`src/rtl/thermal_pkg.sv`:
```
// Shared thermal-path types, constants, FSM encoding and the Q7.0 clamp helper
// used by the slope integrator.
package thermal_pkg;

  typedef logic signed [7:0]  temp_q7_t;
  typedef logic signed [15:0] step_t;

  localparam int K_DT_MAX  = 7;
  localparam int HORIZON_W = 4;

  typedef enum logic [1:0] {
    DTI_IDLE    = 2'd0,
    DTI_TRACK   = 2'd1,
    DTI_PREDICT = 2'd2,
    DTI_STALE   = 2'd3
  } dti_state_e;

  typedef struct packed {
    temp_q7_t val;
    logic     sat;
  } clamp_res_t;

  // High bound is applied before the low bound, so an inverted window yields lo.
  function automatic clamp_res_t clamp_q7(input logic signed [16:0] sum17,
                                          input temp_q7_t lo,
                                          input temp_q7_t hi);
    clamp_res_t        r;
    logic signed [16:0] v17;
    logic signed [16:0] lo17;
    logic signed [16:0] hi17;
    lo17  = {{9{lo[7]}}, lo};
    hi17  = {{9{hi[7]}}, hi};
    v17   = sum17;
    r.sat = 1'b0;
    if (v17 > hi17) begin
      v17   = hi17;
      r.sat = 1'b1;
    end
    if (v17 < lo17) begin
      v17   = lo17;
      r.sat = 1'b1;
    end
    r.val = v17[7:0];
    return r;
  endfunction

endpackage

```
`src/rtl/q7_clamp.sv`:
```
// Combinational clamp of a 17-bit signed sum into a Q7.0 window [lo, hi].
module q7_clamp
  import thermal_pkg::*;
(
  input  logic signed [16:0] sum17,
  input  logic signed [7:0]  lo,
  input  logic signed [7:0]  hi,
  output logic signed [7:0]  val,
  output logic               sat
);

  clamp_res_t res;

  assign res = clamp_q7(sum17, lo, hi);
  assign val = res.val;
  assign sat = res.sat;

endmodule

```
`src/rtl/dt_integrator.sv`:
```
// Integrates the scaled Q7.0 slope stream into a reconstructed temperature,
// produces a clamped H-step look-ahead and flags a stalled slope stream.
module dt_integrator
  import thermal_pkg::*;
#(
  parameter int STALE_MAX = 16
) (
  input  logic                 clk,
  input  logic                 rst,
  input  logic signed [7:0]    T_seed,
  input  logic                 seed,
  input  logic signed [7:0]    dT_in,
  input  logic                 dt_valid,
  input  logic [7:0]           k_dt,
  input  logic [HORIZON_W-1:0] horizon,
  input  logic signed [7:0]    t_lo,
  input  logic signed [7:0]    t_hi,
  output logic signed [7:0]    T_rec,
  output logic                 rec_valid,
  output logic signed [7:0]    T_pred,
  output logic                 pred_valid,
  output logic                 sat,
  output logic                 stale
);

  localparam logic [7:0] STALE_TOP  = 8'(STALE_MAX);
  localparam logic [7:0] STALE_LAST = 8'(STALE_MAX - 1);

  dti_state_e           state_q, state_d;
  temp_q7_t             acc_q, pred_acc_q;
  step_t                last_step_q;
  logic [HORIZON_W-1:0] cnt_q;
  logic [7:0]           stale_cnt_q;

  logic [2:0]         k_eff;
  step_t              step;
  logic signed [16:0] sum17, acc_in17, pred_sum17;
  temp_q7_t           acc_clamped, pred_clamped;
  logic               acc_sat, pred_clamp_unused;

  logic do_seed, do_accept, do_timeout, do_pstep, do_pfire, do_count;

  assign k_eff      = (k_dt > 8'(K_DT_MAX)) ? 3'(K_DT_MAX) : k_dt[2:0];
  assign step       = $signed({{8{dT_in[7]}}, dT_in}) <<< k_eff;
  assign sum17      = {{9{acc_q[7]}}, acc_q} + {step[15], step};
  // The seed value shares the accumulator clamp since both never load together.
  assign acc_in17   = seed ? {{9{T_seed[7]}}, T_seed} : sum17;
  assign pred_sum17 = {{9{pred_acc_q[7]}}, pred_acc_q} + {last_step_q[15], last_step_q};

  q7_clamp u_acc_clamp (
    .sum17 (acc_in17),
    .lo    (t_lo),
    .hi    (t_hi),
    .val   (acc_clamped),
    .sat   (acc_sat)
  );

  q7_clamp u_pred_clamp (
    .sum17 (pred_sum17),
    .lo    (t_lo),
    .hi    (t_hi),
    .val   (pred_clamped),
    .sat   (pred_clamp_unused)
  );

  always_ff @(posedge clk or posedge rst) begin
    if (rst) state_q <= DTI_IDLE;
    else     state_q <= state_d;
  end

  // Priority: seed, then accept, then timeout, then prediction progress.
  always_comb begin
    state_d    = state_q;
    do_seed    = seed;
    do_accept  = 1'b0;
    do_timeout = 1'b0;
    do_pstep   = 1'b0;
    do_pfire   = 1'b0;
    do_count   = 1'b0;
    if (seed) begin
      state_d = DTI_TRACK;
    end else begin
      case (state_q)
        DTI_IDLE: state_d = DTI_IDLE;
        DTI_STALE: begin
          if (dt_valid) begin
            do_accept = 1'b1;
            state_d   = DTI_PREDICT;
          end
        end
        DTI_TRACK, DTI_PREDICT: begin
          if (dt_valid) begin
            do_accept = 1'b1;
            state_d   = DTI_PREDICT;
          end else begin
            do_count = 1'b1;
            if (stale_cnt_q == STALE_LAST) begin
              do_timeout = 1'b1;
              state_d    = DTI_STALE;
            end else if (state_q == DTI_PREDICT) begin
              if (cnt_q != '0) begin
                do_pstep = 1'b1;
              end else begin
                do_pfire = 1'b1;
                state_d  = DTI_TRACK;
              end
            end
          end
        end
        default: state_d = DTI_IDLE;
      endcase
    end
  end

  always_ff @(posedge clk or posedge rst) begin
    if (rst) begin
      acc_q       <= '0;
      pred_acc_q  <= '0;
      last_step_q <= '0;
      cnt_q       <= '0;
      stale_cnt_q <= '0;
      T_rec       <= '0;
      rec_valid   <= 1'b0;
      T_pred      <= '0;
      pred_valid  <= 1'b0;
      sat         <= 1'b0;
      stale       <= 1'b0;
    end else begin
      pred_valid <= 1'b0;
      if (do_seed) begin
        acc_q       <= acc_clamped;
        T_rec       <= acc_clamped;
        last_step_q <= '0;
        stale_cnt_q <= '0;
        sat         <= 1'b0;
        rec_valid   <= 1'b1;
        stale       <= 1'b0;
      end else if (do_accept) begin
        acc_q       <= acc_clamped;
        T_rec       <= acc_clamped;
        last_step_q <= step;
        sat         <= acc_sat;
        pred_acc_q  <= acc_clamped;
        cnt_q       <= horizon;
        stale_cnt_q <= '0;
        stale       <= 1'b0;
      end else begin
        if (do_count && (stale_cnt_q != STALE_TOP)) stale_cnt_q <= stale_cnt_q + 8'd1;
        if (do_timeout) stale <= 1'b1;
        if (do_pstep) begin
          pred_acc_q <= pred_clamped;
          cnt_q      <= cnt_q - 1'b1;
        end
        if (do_pfire) begin
          T_pred     <= pred_acc_q;
          pred_valid <= 1'b1;
        end
      end
    end
  end

endmodule
```
`config.mk`:
```
export PLATFORM = asap7
export DESIGN_NAME = dt_integrator
export DESIGN_NICKNAME = d
export VERILOG_FILES = /design/src/rtl/thermal_pkg.sv /design/src/rtl/q7_clamp.sv /design/src/rtl/dt_integrator.sv
export SDC_FILE = /design/constraint.sdc
export NUM_CORES = 1
export LEC_CHECK = 0
export BUFFER_PORTS_ARGS = -buffer_cell BUFx2_ASAP7_75t_R
export CORE_MARGIN = 1
export CORE_UTILIZATION = 45
export CORNER = BC
export DETAILED_ROUTE_END_ITERATION = 10
export HOLD_SLACK_MARGIN = 2.0
export PLACE_DENSITY = 0.68
export SETUP_SLACK_MARGIN = 10.0
export SLEW_MARGIN = 15
export SYNTH_ARGS = -nofsm -noshare
export SYNTH_HDL_FRONTEND = slang
export SYNTH_SLANG_ARGS = --single-unit
```
`constraint.sdc`:
```
# times in ps, capacitances in fF
create_clock -name clk -period 1250 [get_ports clk]
set_input_delay 62.5 -clock clk [delete_from_list [all_inputs] [get_ports clk]]
set_output_delay 62.5 -clock clk [all_outputs]
set_load 3 [all_outputs]
```
==> tab_implementation.tex <==
\begin{tabular}{lr}
\hline
Metric & Value \\
\hline
\multicolumn{2}{l}{\textbf{Die}} \\
\quad Placeable Area & 239 µm² \\
\quad Initial Utilization & 45.6\% \\
\quad Top-level I/O count & 68 \\
\quad Number of cell rows & 57 \\
\quad Die Outline Area & 308 µm² \\
\quad Chip Height & 17.6 µm \\
\quad DIE WIDTH & 17.6 µm \\
\multicolumn{2}{l}{\textbf{Yosys}} \\
\quad Number of warnings issued by yosys & 1 \\
\quad Ranking of synthesized cells by area & DFFASRHQNx1, XNOR2x2, OA21x2 \\
\quad Count of distinct cell types in the synthesized netlist & 48 \\
\quad Total standard cell area after synthesis & 109 µm² \\
\quad Register area share after synthesis & 19.8\% \\
\quad Syn\_area\_per\_cell & 0.124 µm² \\
\quad Cell taking the most area after synthesis & DFFASRHQNx1 \\
\quad Number of register bits inferred by synthesis & 57 \\
\quad Yosys top cell area share & 19.8\% \\
\quad Number of cells produced by synthesis & 879 \\
\multicolumn{2}{l}{\textbf{Detailed routing}} \\
\quad Routed length per placed instance & 2.30 µm \\
\quad Detailed-routed wire length on M3 & 1.15 mm \\
\quad DR WL M4 & 256 µm \\
\quad DRC & 0 \\
\quad M2 wire length & 1.00 mm \\
\quad Number of vias per cell & 8.04 \\
\quad Violation count after the first detailed-route iteration & 245 \\
\quad Top routing layer in use & M5 \\
\quad Total detailed-routing wirelength & 2.47 mm \\
\quad DRT Pass-1 Iters & 4 \\
\quad Vias after detailed routing & 8598 \\
\quad Post-detailed-route count of antenna-violating nets & 0 \\
\multicolumn{2}{l}{\textbf{Timing}} \\
\quad Max frequency & 1120 MHz \\
\quad Number of pins with negative max-slew slack in the final report & 0 \\
\quad RSZ-0062 raised after global routing & no \\
\quad Transition at the pin with the smallest max-transition slack & 216 ps \\
\quad Worst slew margin relative to its limit & 32.6\% \\
\quad Period Utilization, post-route & 71.4\% \\
\quad Final worst path period need & 892 ps \\
\quad Fin Clk Skew & 4.35 ps \\
\quad Total negative slack & 0 ps \\
\quad Post-Route Hold Slack & 25.5 ps \\
\quad Endpoints failing hold & 0 \\
\quad Total of endpoints with negative setup slack in the final report & 0 \\
\multicolumn{2}{l}{\textbf{Critical path}} \\
\quad Setup crit end kind & flip-flop \\
\quad Terminus of the critical flop-to-flop path & pred\_acc\_q[6] \\
\quad Cell chain of the critical path & BUFx2 > OR5x1 > NOR2x1 > OR4x1 > OA21x2 > XNOR2x2 > NOR2x1 > AO211x2 > AOI21x1 > OA21x2 > AO21x1 > FAx1 > AOI21x1 > OA31x2 > OA31x2 > AO211x2 > AO221x1 > NAND2x1 > OA211x2 > OR4x1 > AO211x2 > OR3x1 > NAND2x2 > AO211x2 \\
\quad Category of the most critical setup path & in2reg \\
\quad Slowest Stage Delay on Critical Path & 98 ps \\
\quad Cell class contributing the biggest share of worst-path delay & simple AND/OR/NAND/NOR gates \\
\quad Flop2flop setup slack & 464 ps \\
\quad Data arrival, critical path & 926 ps \\
\quad Critical register-to-register path startpoint & acc\_q[7] \\
\quad Worst setup SP type & input pin \\
\quad Depth of the critical timing path with buffers and inverters included & 24 \\
\quad Crit-path slowest cell & OR5x1 \\
\quad Data required time of the critical path & 1284 ps \\
\quad Combined buffer and inverter count along the critical path & 1 \\
\quad Maximum fanout along the worst path & 30 \\
\quad Worst path most repeated cell & AO211x2 \\
\quad Length in cells of the worst reg-to-reg path & 20 \\
\multicolumn{2}{l}{\textbf{Clocking}} \\
\quad Clock root cell & BUFx4 \\
\quad Setup Fix Bufs, Post-CTS & 0 \\
\quad Sink count of the clock tree & 57 \\
\quad Clock tree from TritonCTS & built \\
\quad Number of hold buffers added after cts & 0 \\
\quad Register clock-pin slew on the reported worst setup and hold paths & 19 ps \\
\quad Number of instances resized during post-cts repair & 0 \\
\quad Clock Tree Buf Depth & 2 \\
\quad Number of H-tree levels & 3 \\
\quad Worst-skew pair later-pin latency & 49 ps \\
\quad TritonCTS buffer count & 9 \\
\multicolumn{2}{l}{\textbf{Finish}} \\
\quad Area Overhead vs Synth & 6.24\% \\
\quad Layout filler cell count & 1270 \\
\quad Fraction of layout instances using a drive strength above 1 & 33.7\% \\
\quad Utilization after layout & 48.5\% \\
\quad Number of nets in the finished design & 1003 \\
\quad Antenna cell count & 0 \\
\multicolumn{2}{l}{\textbf{Power and ir drop}} \\
\quad Net Sw Power & 142 µW \\
\quad Combinational cell fraction of total power & 58.5\% \\
\quad Internal Pwr Total & 167 µW \\
\quad Pwr Total & 309 µW \\
\quad Switching power share of the total & 45.9\% \\
\quad Part of the total power dissipated in the clock network & 17.4\% \\
\quad Static leakage power & 0.0644 µW \\
\quad Fraction of power consumed by sequential logic & 24.1\% \\
\quad IR Drop Worst-Case VDD & 0.000840 V \\
\quad Pwr dens & 2670 mW/mm² \\
\multicolumn{2}{l}{\textbf{GRT}} \\
\quad Combined global-route utilization of all metal layers & 9.58\% \\
\quad First-pass GRT wire length & 3.85 mm \\
\quad Maximum number of pins on one net before global-route repair & 58 \\
\quad Number of global-route vias before repair & 7576 \\
\quad Gr ovfl total & 0 \\
\multicolumn{2}{l}{\textbf{Hold path}} \\
\quad Hold worst-path end & cnt\_q[0] \\
\quad Class of the tightest hold or removal check & in2reg \\
\quad Worst Min Path Start & horizon[0] \\
\quad Min-Delay Path Depth & 3 \\
\multicolumn{2}{l}{\textbf{Outcome}} \\
\quad Outcome & finished clean \\
\multicolumn{2}{l}{\textbf{Place}} \\
\quad Number of buffer cells added on primary ports & 67 \\
\quad Final weighted congestion in routability-driven placement & 0.576 \\
\quad HPWL after detailed placement & 1.90 mm \\
\multicolumn{2}{l}{\textbf{Run}} \\
\quad MaxCap Viol Count & 0 \\
\hline
\end{tabular}
cell families (layout without fill, tap and decap cells):
kind of cell	Yosys count	in the layout	share of synthesized area [%]
other	1	57	0.0402
adder cells (fa/ha/maj)	16	16	2.20
flip-flops	57	57	19.8
AND/OR/NAND/NOR	342	342	30.1
buffers and inverters	147	168	8.63
XOR/XNOR	49	49	7.25
AO/OA/AOI/OAI	267	267	31.9
cells in the mapped netlist (all sizes together):
| cell type | number |
|---|---|
| FA | 4 |
| OR3 | 44 |
| OA31 | 7 |
| AND3 | 49 |
| AND4 | 29 |
| AO22 | 11 |
| INV | 84 |
| OR2 | 23 |
| TIEHI | 1 |
| OAI22 | 13 |
| AOI22 | 7 |
| OR4 | 17 |
| AOI221 | 8 |
| OA22 | 9 |
| OA21 | 49 |
| AOI211 | 12 |
| NAND2 | 56 |
| DFFASRHQN | 57 |
| BUF | 63 |
| OA222 | 1 |
| OA221 | 1 |
| AOI21 | 20 |
| NAND3 | 8 |
| MAJ | 12 |
| AND2 | 53 |
| AND5 | 5 |
| XOR2 | 8 |
| NOR3 | 13 |
| AO31 | 3 |
| NOR2 | 32 |
| OA211 | 16 |
| AO221 | 22 |
| OR5 | 13 |
| XNOR2 | 41 |
| AO32 | 5 |
| AO21 | 51 |
| AO211 | 13 |
| OAI21 | 19 |
per-stage QoR:
step | cells | setup WS [ps] | area [µm²]
final | 1070 | 358 | 116
after global routing | 1070 | 339 | 116
after floorplan | 935 | 559 | 111
after global placement | 1054 | 334 | 114
after CTS | 1070 | 376 | 116
after detailed placement | 1054 | 325 | 114
per-layer routing:
metal  track usage [%]  vias to the layer above
M7                   0                        -
M6                   0                        0
M5                1.93                        0
M4                2.18                       47
M3                18.1                      539
M2                24.5                     4739
M1                   -                     3273
layout make-up:
type | count | area [µm²] | share of cell area [%]
sequential | 57 | 21.6 | 18.7
multi-input combinational | 674 | 77.8 | 67.3
clock inverter | 7 | 0.846 | 0.731
tie | 57 | 2.49 | 2.16
clock buffer | 9 | 0.919 | 0.794
tap | 114 | 3.32 | 2.87
inverter | 84 | 3.67 | 3.18
timing repair buffer | 68 | 4.97 | 4.30
power by group through the flow:
stage | clock (µW) | combinational [µW] | sequential [µW]
finish | 53.8 | 181 | 74.6
global route | 56.7 | 188 | 75.5
CTS | 54.4 | 180 | 74.5
detailed placement | 0 | 179 | 75.8
global placement | 0 | 179 | 75.7
floorplan | 0 | 171 | 67.9
worst min-delay path, delay by kind of cell:
kind | cells | cell delay [ps]
AO/OA/AOI/OAI | 2 | 14
buffers and inverters | 1 | 11
registers in the layout, indices dropped and copies added (netlist names), 2 cells and up:
name and flops:
acc_q 8, T_pred 8, last_step_q 15, pred_acc_q 8, stale_cnt_q 8, state_q 2, cnt_q 4
cells in the final DEF, fill, tap and decap left out, drive strengths merged, types with 16 or more instances in the layout:
cell,n
INV,90
BUF,77
DFFASRHQN,57
TIEHI,57
NAND2,56
AND2,53
AO21,51
OA21,49
AND3,49
OR3,44
XNOR2,41
NOR2,32
AND4,29
OR2,23
AO221,22
AOI21,20
OAI21,19
OR4,17
OA211,16
how the worst max path moves through the flow:
stage | startpoint | end | slack (ps)
floorplan | k_dt[7] | pred_acc_q[0] | 559
finish | k_dt[7] | pred_acc_q[6] | 358
detailed placement | k_dt[7] | pred_acc_q[5] | 325
CTS | k_dt[7] | pred_acc_q[5] | 376
global placement | k_dt[7] | pred_acc_q[6] | 334
global route | k_dt[7] | pred_acc_q[5] | 339
Power figures use the tool's default switching activity.
